$ cat src/rtl/fifo_wr_arbiter.sv
`default_nettype none
// ============================================================================
//  Module      : fifo_wr_arbiter
//  Description : Four-port round-robin write arbiter feeding a simple FIFO.
//                An idle cycle picks a requester, starting the search at the
//                rotating pointer. That requester then holds the grant for up
//                to BURST writes. The grant also ends as soon as it drops its
//                request. A full FIFO stalls the burst in place.
//  Revision    : 1.0 - initial release
// ============================================================================
module fifo_wr_arbiter #(
    parameter int WIDTH = 32,
    parameter int BURST = 4
) (
    input  logic             clk,
    input  logic             reset,
    input  logic [3:0]       req,
    input  logic [WIDTH-1:0] din0,
    input  logic [WIDTH-1:0] din1,
    input  logic [WIDTH-1:0] din2,
    input  logic [WIDTH-1:0] din3,
    output logic [3:0]       ack,
    output logic             fifo_we,
    output logic [WIDTH-1:0] fifo_din,
    input  logic             fifo_full,
    output logic             grant_valid,
    output logic [1:0]       grant_id
);

    // burst_cnt value at which the current write is the last one of the grant
    localparam logic [3:0] c_last = 4'(BURST - 1);

    typedef enum logic [0:0] {
        ST_IDLE = 1'b0,
        ST_BUSY = 1'b1
    } state_t;

    state_t           r_state;
    logic [1:0]       r_rr_ptr;
    logic [3:0]       r_burst_cnt;
    logic [1:0]       r_grant_id;

    logic             w_busy;
    logic             w_req_sel;
    logic             w_we;
    logic [WIDTH-1:0] w_din_sel;
    logic             w_pick_found;
    logic [1:0]       w_pick_id;
    logic [1:0]       w_scan_idx;

    assign w_busy      = (r_state == ST_BUSY);
    assign w_req_sel   = req[r_grant_id];
    assign w_we        = w_busy && w_req_sel && !fifo_full;

    assign fifo_we     = w_we;
    assign fifo_din    = w_busy ? w_din_sel : '0;
    assign grant_valid = w_busy;
    assign grant_id    = r_grant_id;

    // Round-robin search: first requesting port at rr_ptr, rr_ptr+1, ... (mod 4)
    always_comb begin
        w_pick_found = 1'b0;
        w_pick_id    = 2'd0;
        w_scan_idx   = 2'd0;
        for (int k = 0; k < 4; k++) begin
            w_scan_idx = r_rr_ptr + 2'(k);
            if (!w_pick_found && req[w_scan_idx]) begin
                w_pick_found = 1'b1;
                w_pick_id    = w_scan_idx;
            end
        end
    end

    // Data mux for the grant holder
    always_comb begin
        w_din_sel = din0;
        case (r_grant_id)
            2'd0:    w_din_sel = din0;
            2'd1:    w_din_sel = din1;
            2'd2:    w_din_sel = din2;
            default: w_din_sel = din3;
        endcase
    end

    // Only the grant holder is acked, and only when its word actually goes in
    always_comb begin
        ack = 4'b0000;
        if (w_we) begin
            ack[r_grant_id] = 1'b1;
        end
    end

    // Grant state machine: IDLE arbitrates, BUSY streams the holder's words
    always_ff @(posedge clk or posedge reset) begin
        if (reset) begin
            r_state     <= ST_IDLE;
            r_rr_ptr    <= 2'd0;
            r_burst_cnt <= 4'd0;
            r_grant_id  <= 2'd0;
        end else begin
            case (r_state)
                ST_IDLE: begin
                    if (w_pick_found) begin
                        r_state     <= ST_BUSY;
                        r_grant_id  <= w_pick_id;
                        r_burst_cnt <= 4'd0;
                    end
                end
                ST_BUSY: begin
                    if (w_we) begin
                        r_burst_cnt <= r_burst_cnt + 4'd1;
                    end
                    // A withdrawn request or the final burst write releases the
                    // grant; the pointer moves past the holder for fairness.
                    if (!w_req_sel || (w_we && (r_burst_cnt == c_last))) begin
                        r_state    <= ST_IDLE;
                        r_rr_ptr   <= r_grant_id + 2'd1;
                        r_grant_id <= 2'd0;
                    end
                end
                default: begin
                    r_state <= ST_IDLE;
                end
            endcase
        end
    end

endmodule
`default_nettype wire

$ cat config.mk
export PLATFORM = asap7
export DESIGN_NAME = fifo_wr_arbiter
export DESIGN_NICKNAME = d
export VERILOG_FILES = /design/src/rtl/fifo_wr_arbiter.sv
export SDC_FILE = /design/constraint.sdc
export NUM_CORES = 1
export LEC_CHECK = 0
export BUFFER_PORTS_ARGS = -buffer_cell BUFx2_ASAP7_75t_R
export CORE_ASPECT_RATIO = 1.2
export CORE_MARGIN = 1.2
export CORE_UTILIZATION = 46
export CORNER = BC
export DETAILED_ROUTE_END_ITERATION = 8
export GPL_TIMING_DRIVEN = 0
export HOLD_SLACK_MARGIN = 5.0
export PLACE_DENSITY = 0.86
export SYNTH_ARGS = -nofsm -noshare
export SYNTH_HDL_FRONTEND = slang
export SYNTH_SLANG_ARGS = --single-unit
$ cat constraint.sdc
# times in ps, capacitances in fF
create_clock -name clk -period 422 [get_ports clk]
set_input_delay 84.4 -clock clk [delete_from_list [all_inputs] [get_ports clk]]
set_output_delay 84.4 -clock clk [all_outputs]
set_load 1 [all_outputs]
==> summary.txt, run 1 <==
Status
  – Status: finished clean

GRT
  – Grt total ovfl: 0
  – Vias in the first global route: around 3400
  – Global-route wire length before repair: 1.51 mm
  – Largest net degree at the start of global routing: 11
  – Total Routing Usage GR: 0.110

Pwr
  – Max rail drop VDD: about 3.1 mV
  – Leakage: between 0.02 and 0.03 uW
  – Pwr Total: 669 uW
  – Pwr per Cell Area: around 15000 nW/um^2

Clocking
  – Postcts setup bufs: 0
  – Post-CTS sizing: 0
  – Clk root buf: BUFx2
  – Reg clk slew, reported paths: about 13 ps
  – Hold Buf Count CTS: 0
  – CTS Buf Count: 3
  – CTS sink count: 9
  – CTS H-tree lvls: 1
  – CTS tree: done
  – Skew-Pair Late Insertion Delay: about 29 ps
  – CTS Buffer Depth: 2

Critical path
  – Crit Path Class: primary input to output pin
  – Crit path required time: approximately 340 ps
  – CP endpoint kind: output pin
  – FF-to-FF path depth: 6
  – CP arrival: about 230 ps
  – CP Launch Type: primary input
  – Crit Path Max Fanout: 9

Min path
  – Min-Delay Path Class: flip-flop to flip-flop
  – Hold Path Depth: 1

Floorplan
  – Core ar.: 59.2 um^2
  – Top Ports: approximately 180
  – Rows: 31
  – Die area: between 100 and 150 um^2
  – Die Y: ~11 um
  – Die X: around 9.5 um
  – Initial Util: 0.475

Cells and area
  – N_diodes: 0
  – Area growth syn-to-layout: 53.8%
  – Ratio of cells with drive above 1 in the final layout: 0.730
  – Filler cell count: between 300 and 400
  – Nets: 603

STA
  – Least-Margin Pin Slew: roughly 57 ps
  – Fmax: between 3000 and 4000 MHz
  – RSZ-0062 raised after global routing: false
  – Final hold viol count: 0
  – Slew HR: 0.821
  – Setup TNS: 0 ps
  – Final min period: just over 300 ps
  – Period utilization: 0.737
  – Slew Limit Fails: 0
  – Fin worst setup slack: ~110 ps
  – Final Skew: about 1.6 ps
  – Final setup viols: 0

Logic synthesis
  – Yosys cell types: 23
  – Syn avg cell area: roughly 0.1 um^2
  – Sequential share of the synthesized area: 0.121
  – Synth warnings: 1
  – Post-synthesis register bit count: 9
  – Synth Cell Area: around 28 um^2
  – Synth Instances: ~280

Routing
  – Number of iterations in the first detailed-routing pass: 4
  – Post-DR wirelength/cell: between 1.5 and 2 um
  – Antenna Nets Post-Route: 0
  – M3 wire len: approximately 430 um
  – # DRC: 0
  – Via density per instance: roughly 6.4
  – Detailed-route wire length: roughly 990 um
  – M4 routed WL: ~150 um
  – Starting DRC count in detailed routing: 73
  – Vias after detailed routing: 3367
  – WL M2: ~310 um

Place
  – Hpwl dp: about 840 um
  – Port bufs: 174
  – Dpl ws: between 100 and 150 ps
  – RD Place Congestion: 0.578

Flow run
  – Max-Cap Viols: 0
[critical path, stage by stage]
cell and delay [ps]:
BUFx2 11, INVx1 13, OA211x2 27, OR4x1 29, BUFx6f 17, INVx2 10
AND3x1 18, BUFx2 14
[cells in the final DEF (no fill, tap or decap), drive strengths merged]
| cell | Yosys | routed |
|---|---|---|
| TIEHI | 1 | 9 |
| XOR2 | 1 | 1 |
| OAI21 | 2 | 2 |
| OR4 | 1 | 1 |
| AND5 | 1 | 1 |
| NOR2 | 4 | 4 |
| NAND2 | 5 | 5 |
| OR3 | 10 | 10 |
| AND2 | 58 | 58 |
| INV | 13 | 13 |
| AOI22 | 1 | 1 |
| OA21 | 11 | 11 |
| BUF | 25 | 203 |
| AND3 | 4 | 4 |
| OA211 | 38 | 38 |
| AO21 | 65 | 65 |
| AO32 | 3 | 3 |
| DFFASRHQN | 9 | 9 |
| OR2 | 27 | 27 |
| AOI21 | 2 | 2 |
[where the power goes]
group | switching (uW) | leakage, uW | internal [uW]
Sequential | 14.5 | 0.000986 | 44.5
Combinational | 240 | 0.0267 | 347
Clock | 11.3 | 0.000174 | 12.5
Total | 265 | 0.0278 | 404
[cells in the mapped netlist (all sizes together)]
cell | n | area [um^2]
AOI22 | 1 | 0.146
NAND2 | 5 | 0.437
TIEHI | 1 | 0.0437
OA211 | 38 | 4.43
OR4 | 1 | 0.102
AND2 | 58 | 5.07
XOR2 | 1 | 0.160
AO32 | 3 | 0.350
AO21 | 65 | 5.70
AOI21 | 2 | 0.233
OR2 | 27 | 2.36
AND3 | 4 | 0.350
OAI21 | 2 | 0.233
BUF | 25 | 2.04
AND5 | 1 | 0.117
NOR2 | 4 | 0.350
OA21 | 11 | 1.12
INV | 13 | 0.598
OR3 | 10 | 0.875
DFFASRHQN | 9 | 3.41
[final timing paths]
| path | startpoint | to | slack (ps) |
|---|---|---|---|
| hold / removal | r_burst_cnt[3]$_DFFE_PP0P_ | r_burst_cnt[3]$_DFFE_PP0P_ | 52 |
| max in group asynchronous | reset | grant_id[0]$_DFFE_PP0P_ | 344 |
| setup / recovery | req[3] | ack[2] | 111 |
| hold reg to reg | r_burst_cnt[3]$_DFFE_PP0P_ | r_burst_cnt[3]$_DFFE_PP0P_ | 52 |
| setup reg to reg | grant_id[0]$_DFFE_PP0P_ | r_burst_cnt[3]$_DFFE_PP0P_ | 231 |
| min in group asynchronous | reset | r_burst_cnt[0]$_DFFE_PP0P_ | 67 |
[cell families (layout without fill, tap and decap cells)]
logic type,count (synthesis),in the layout,synth area share
other,1,9,0.00155
AO/OA/AOI/OAI,122,122,0.434
XOR/XNOR,1,1,0.00570
buffers and inverters,38,216,0.0938
AND/OR/NAND/NOR,110,110,0.344
flip-flops,9,9,0.121
[metal layers]
metal  up-vias  GRT usage  share of wire
M4         102     0.0362           0.15
M3         299      0.212           0.43
M2        1614      0.224           0.31
M5           0     0.0658           0.10
M1        1352          -              -
M6           0          0              0
M7           -          0              0
[final cells by class]
type / instances / area (um^2) / share of cell area
well taps: 62 / 1.81 / 0.0418
tie cells: 9 / 0.394 / 0.00910
inverters: 13 / 0.598 / 0.0138
flip-flops and latches: 9 / 3.41 / 0.0788
clock buffers: 4 / 0.292 / 0.00674
multi-input cells: 233 / 22.0 / 0.509
repair buffers: 174 / 12.7 / 0.293
plain buffers: 25 / 2.04 / 0.0472
[state kept, by name (all words and copies together) (netlist names)]
register / flops
grant_valid: 1
r_burst_cnt: 4
grant_id: 2
r_rr_ptr: 2
[per-stage QoR]
step	hold WS (ps)	utilization	std cells	instance area, um^2
2_1_floorplan	49.2	-	289	28.5
3_3_place_gp	50.9	0.726	525	43.0
3_5_place_dp	51.4	0.726	525	43.0
4_1_cts	51.9	0.731	529	43.3
5_1_grt	54.8	0.731	529	43.3
6_report	52.5	0.731	529	43.3
Note: power is estimated with default switching activity, not from simulation.
==> inputs of run 2 (changes only) <==
--- a/config.mk
+++ b/config.mk
@@ -8,12 +8,12 @@
 export BUFFER_PORTS_ARGS = -buffer_cell BUFx2_ASAP7_75t_R
 export CORE_ASPECT_RATIO = 1.2
 export CORE_MARGIN = 1.2
-export CORE_UTILIZATION = 46
+export CORE_UTILIZATION = 38
 export CORNER = BC
 export DETAILED_ROUTE_END_ITERATION = 8
 export GPL_TIMING_DRIVEN = 0
 export HOLD_SLACK_MARGIN = 5.0
-export PLACE_DENSITY = 0.86
+export PLACE_DENSITY = 0.76
 export SYNTH_ARGS = -nofsm -noshare
 export SYNTH_HDL_FRONTEND = slang
 export SYNTH_SLANG_ARGS = --single-unit
==> constraint.sdc (replaced) <==
# times in ps, capacitances in fF
create_clock -name clk -period 270 [get_ports clk]
set_input_delay 54 -clock clk [delete_from_list [all_inputs] [get_ports clk]]
set_output_delay 54 -clock clk [all_outputs]
set_load 1 [all_outputs]
==> run 2 against run 1 <==
- sequential cell count unchanged
- power up 60%
- via count is 1.2% higher
- first-iteration DRC count increased by 51%
- routed wire length up 1.4%
- global-route usage is 1.3 points lower
- clock skew is 0.32 ps higher
- register-to-register slack worse by 150 ps
==> summary.txt, run 2 (synthesis gave the netlist of run 1 again) <==
Status
  – Status: finished clean

Critical path
  – Crit Path Class: flip-flop to output pin
  – CP endpoint kind: output pin
  – Crit path required time: about 220 ps
  – Slowest stage cell, crit path: DFFASRHQNx1
  – Crit Path Max Fanout: 9
  – Top cell by count, worst path: BUFx6f
  – Critical path, cell by cell: BUFx6f > NAND2x1 > OA211x2 > OR4x1 > BUFx6f > INVx4 > AND3x1 > BUFx2
  – CP arrival: between 200 and 250 ps
  – Crit-path leading delay family: buffers and inverters
  – WP buf/inv: 4
  – CP Launch Type: flip-flop
  – Crit-path max cell delay: between 40 and 50 ps

GRT
  – Global-route wire length before repair: around 1.5 mm
  – Vias in the first global route: between 3000 and 4000
  – Total Routing Usage GR: 0.0970
  – Grt total ovfl: 0
  – Largest net degree at the start of global routing: 11

STA
  – Final Skew: ~1.9 ps
  – Period utilization: 0.985
  – Fmax: approximately 3800 MHz
  – Final min period: approximately 270 ps
  – RSZ-0062 raised after global routing: true
  – Final setup viols: 0
  – Final hold viol count: 0
  – Slew HR: 0.821
  – Slew Limit Fails: 0
  – Least-Margin Pin Slew: roughly 57 ps

Clocking
  – CTS Buf Count: 3
  – CTS tree: done
  – Skew-Pair Late Insertion Delay: 29 ps
  – CTS sink count: 9
  – CTS Buffer Depth: 2
  – CTS H-tree lvls: 1
  – Clk root buf: BUFx2
  – Hold Buf Count CTS: 0
  – Reg clk slew, reported paths: 14 ps

Cells and area
  – Most frequent cells in the layout: 190 x BUFx2, 64 x AO21x1, 58 x AND2x2
  – N_diodes: 0
  – Most common cell after layout, fill and taps aside: BUFx2
  – Max reg flops: 4
  – Area growth syn-to-layout: 56.2%
  – Ratio of cells with drive above 1 in the final layout: 0.732
  – Nets: just over 600
  – Final Cell Area: roughly 44 um^2
  – Register with the most flip-flops: r_burst_cnt

Floorplan
  – Rows: 34
  – Die Y: roughly 12 um
  – Die X: roughly 10 um
  – Top Ports: 175
  – Initial Util: 0.394
  – Die area: around 120 um^2
  – Core ar.: slightly above 70 um^2

Flow run
  – Max-Cap Viols: 0

Pwr
  – Pwr Total: around 1100 uW
  – Pwr per Cell Area: 24300 nW/um^2
  – Max rail drop VDD: 4.75 mV
  – Leakage: 0.0285 uW

Min path
  – Min-Delay Path Class: primary input to async pin

Place
  – Port bufs: about 170
  – Hpwl dp: between 800 and 900 um
  – RD Place Congestion: between 0.5 and 0.6
  – DP Area: between 40 and 50 um^2

Routing
  – Via density per instance: 6.33
  – Number of iterations in the first detailed-routing pass: 3
  – # DRC: 0
  – Antenna Nets Post-Route: 0
  – Post-DR wirelength/cell: 1.87 um
  – Detailed-route wire length: 1.01 mm
  – Starting DRC count in detailed routing: 110
  – Vias after detailed routing: ~3400
==> run 2: worst register-to-register path: cells and delay by family, from the launching register on <==
family	cells	stage delay, ps
buffers and inverters	2	35
and+or+nand+nor	2	37
AOI/OAI and AO/OA	3	68
DFF	1	43
==> run 2: area by class of cell <==
type                    count  area [um^2]
multi-input cells         233         22.0
fillers                   473         27.4
inverters                  13        0.627
well taps                  68         1.98
flip-flops and latches      9         3.41
clock buffers               4        0.292
plain buffers              25         2.22
tie cells                   9        0.394
repair buffers            177         13.0
==> run 2: final timing paths <==
path                       slack, ps                        from                          to  cells past startpoint
setup / recovery                   4     grant_id[1]$_DFFE_PP0P_                      ack[0]                      8
hold reg to reg                   52  r_burst_cnt[3]$_DFFE_PP0P_  r_burst_cnt[3]$_DFFE_PP0P_                      1
hold / removal                    36                       reset     r_rr_ptr[0]$_DFFE_PP0P_                      2
max in group asynchronous        223                       reset  r_burst_cnt[1]$_DFFE_PP0P_                      2
setup reg to reg                  82     grant_id[1]$_DFFE_PP0P_  r_burst_cnt[3]$_DFFE_PP0P_                      7
min in group clk                  52  r_burst_cnt[3]$_DFFE_PP0P_  r_burst_cnt[3]$_DFFE_PP0P_                      1
==> run 2: repair_timing <==
item	CTS	global route
setup endpoints to repair	19	28
setup buffers	3	0
resized for setup	1	12
==> run 2: layer usage <==
layer / global-route usage / routed length, um / up-vias
M1: - / - / 1358
M2: 0.204 / 317 / 1681
M3: 0.193 / 439 / 262
M4: 0.0275 / 141 / 105
M5: 0.0484 / 109 / 2
M6: 0 / 0 / 0
M7: 0 / 0 / -
==> run 2: where the power goes <==
group	internal, uW	total (uW)	switching [uW]	leakage, uW
Clock	19.6	37.3	17.7	0.000174
Sequential	69.5	92.5	22.9	0.000986
Combinational	559	939	379	0.0273
Total	648	1070	420	0.0285
==> run 2: metrics by stage <==
stage,worst slack (ps),utilization,std cells,hold slack [ps],TNS (ps)
final,4.13,0.616,538,35.9,0
after global routing,-0.710,0.616,538,37.3,-0.710
after CTS,1.31,0.613,538,36.2,0
after detailed placement,21.1,0.605,531,52.2,0
after global placement,22.2,0.605,531,51.4,0
after floorplan,49.6,-,289,49.2,0
==> inputs of run 3 (changes only) <==
==> config.mk (replaced) <==
export PLATFORM = asap7
export DESIGN_NAME = fifo_wr_arbiter
export DESIGN_NICKNAME = d
export VERILOG_FILES = /design/src/rtl/fifo_wr_arbiter.sv
export SDC_FILE = /design/constraint.sdc
export NUM_CORES = 1
export LEC_CHECK = 0
export CORE_ASPECT_RATIO = 1.2
export CORE_MARGIN = 1.2
export CORE_UTILIZATION = 49
export CORNER = BC
export DETAILED_ROUTE_END_ITERATION = 8
export DONT_BUFFER_PORTS = 1
export GPL_TIMING_DRIVEN = 0
export HOLD_SLACK_MARGIN = 5.0
export PLACE_DENSITY = 0.66
export SYNTH_ARGS = -nofsm -noshare
export SYNTH_HDL_FRONTEND = slang
export SYNTH_SLANG_ARGS = --single-unit
==> run 3 against run 2 <==
- global-route usage increased by 0.35 points
- design area decreased by 31%
- clock-buffer cell count is the same
- worst hold slack got worse by 12 ps
- setup slack gained 2.0 ps
- clock power grew 3%
- clock skew down 0.49 ps
- routed wire length shrank 13%
- final cell count fell by 34%
- sequential cell count did not move
- register-to-register slack worse by 5 ps
- critical path depth is 2 lower
- critical endpoint unchanged
- largest cell class unchanged
==> summary.txt, run 3 (synthesis gave the netlist of run 1 again) <==
Routing
  – Detailed-route wire length: between 800 and 900 um
  – Number of iterations in the first detailed-routing pass: 3
  – # DRC: 0
  – Antenna Nets Post-Route: 0
  – Post-DR wirelength/cell: around 2.5 um
  – Via density per instance: approximately 7.5
  – Vias after detailed routing: around 2700
  – Starting DRC count in detailed routing: 44

GRT
  – Grt total ovfl: 0
  – Vias in the first global route: about 2700
  – Total Routing Usage GR: 0.100
  – Largest net degree at the start of global routing: 11
  – Global-route wire length before repair: 1.31 mm

Floorplan
  – Top Ports: approximately 180
  – Die X: 9.32 um
  – Die area: between 90 and 100 um^2
  – Die Y: 10.7 um
  – Initial Util: 0.507
  – Core ar.: about 56 um^2
  – Rows: 30

Critical path
  – Crit-path max cell delay: slightly below 50 ps
  – Crit Path Max Fanout: 10
  – CP arrival: around 210 ps
  – Slowest stage cell, crit path: DFFASRHQNx1
  – CP Launch Type: flip-flop
  – Crit path required time: between 200 and 250 ps
  – Crit Path Class: flip-flop to output pin
  – CP endpoint kind: output pin
  – Top cell by count, worst path: INVx2
  – Critical path, cell by cell: INVx2 > OA211x2 > OR4x1 > BUFx6f > INVx2 > AND3x1

Cells and area
  – Filler cell count: around 330
  – Nets: around 430
  – Most common cell after layout, fill and taps aside: AO21x1
  – Ratio of cells with drive above 1 in the final layout: 0.570
  – Max reg flops: 4
  – Most frequent cells in the layout: 64 x AO21x1, 58 x AND2x2, 38 x OA211x2
  – Register with the most flip-flops: r_burst_cnt
  – N_diodes: 0
  – Area growth syn-to-layout: 8.50%

Pwr
  – Sequential share of power: 0.106
  – Pwr per Cell Area: approximately 28000 nW/um^2
  – Max rail drop VDD: around 4.2 mV
  – Logic pwr share: 0.849
  – P_sw: 370 uW
  – P_int: about 500 uW
  – Leakage: ~0.02 uW
  – Switching Fraction: 0.426
  – Clk pwr share: 0.044
  – Pwr Total: a little under 900 uW

Clocking
  – Postcts setup bufs: 0
  – CTS Buf Count: 3
  – CTS H-tree lvls: 1
  – Hold Buf Count CTS: 0
  – CTS Buffer Depth: 2
  – Post-CTS sizing: 0
  – Reg clk slew, reported paths: ~14 ps
  – Clk root buf: BUFx2
  – CTS sink count: 9
  – CTS tree: done
  – Skew-Pair Late Insertion Delay: just under 30 ps

STA
  – Slew Limit Fails: 0
  – Final hold viol count: 0
  – Setup TNS: 0 ps
  – Fin worst setup slack: 6.13 ps
  – Final min period: 264 ps
  – Least-Margin Pin Slew: 57.9 ps
  – Period utilization: 0.977
  – RSZ-0062 raised after global routing: false
  – Final Skew: 1.43 ps
  – Fmax: around 3800 MHz
  – Hold WS: 23.7 ps
  – Final setup viols: 0
  – Slew HR: 0.819

Place
  – Port bufs: 0
  – Hpwl dp: approximately 730 um
  – Dpl ws: between 30 and 40 ps
  – RD Place Congestion: around 0.57

Min path
  – Min-Delay Path Class: primary input to async pin

Flow run
  – Max-Cap Viols: 0

Status
  – Status: finished clean
[run 3: power groups by stage]
stage | clock network (uW) | registers (uW) | logic (uW)
2_1_floorplan | 0 | 90.7 | 673
3_3_place_gp | 0 | 92.9 | 740
3_5_place_dp | 0 | 93.5 | 742
4_1_cts | 38.0 | 92.3 | 744
5_1_grt | 40.3 | 93.5 | 775
6_report | 38.5 | 92.5 | 739
[run 3: cell type report]
class | instances | area [um^2] | area share
Sequential cell | 9 | 3.41 | 0.112
Inverter | 13 | 0.598 | 0.0196
Tie cell | 9 | 0.394 | 0.0129
Tap cell | 60 | 1.75 | 0.0573
Multi-Input combinational cell | 233 | 22.0 | 0.722
Buffer | 25 | 2.04 | 0.0669
Clock buffer | 4 | 0.292 | 0.00955
[run 3: path summary, 6_finish.rpt]
path | end | slack [ps] | start | cells after the start
setup / recovery | ack[0] | 6 | grant_id[0]$_DFFE_PP0P_ | 6
hold / removal | r_burst_cnt[2]$_DFFE_PP0P_ | 24 | reset | 1
setup reg to reg | r_burst_cnt[3]$_DFFE_PP0P_ | 77 | grant_id[0]$_DFFE_PP0P_ | 6
hold reg to reg | r_burst_cnt[3]$_DFFE_PP0P_ | 52 | r_burst_cnt[3]$_DFFE_PP0P_ | 1
max in group asynchronous | grant_id[1]$_DFFE_PP0P_ | 236 | reset | 1
min in group clk | grant_id[1]$_DFFE_PP0P_ | 43 | req[1] | 3
[run 3: routing by layer]
metal / global-route usage / wire length [um] / vias up
M3: 0.185 / 341 / 253
M1: - / - / 1004
M5: 0.0691 / 124 / 0
M6: 0 / 0 / 0
M4: 0.0362 / 122 / 113
M7: 0 / 0 / -
M2: 0.205 / 283 / 1294
[run 3: stage by stage]
stage | cell area, um^2 | instances | utilization
after floorplan | 28.5 | 289 | -
after global placement | 30.2 | 349 | 0.544
after detailed placement | 30.2 | 349 | 0.544
after CTS | 30.5 | 353 | 0.550
after global routing | 30.5 | 353 | 0.550
final | 30.5 | 353 | 0.550
[run 3: critical path, delay by kind of cell (launching register included)]
kind	cells	cell delay (ps)
buffers and inverters	3	46
AOI/OAI and AO/OA	1	35
DFF	1	48
and+or+nand+nor	2	49
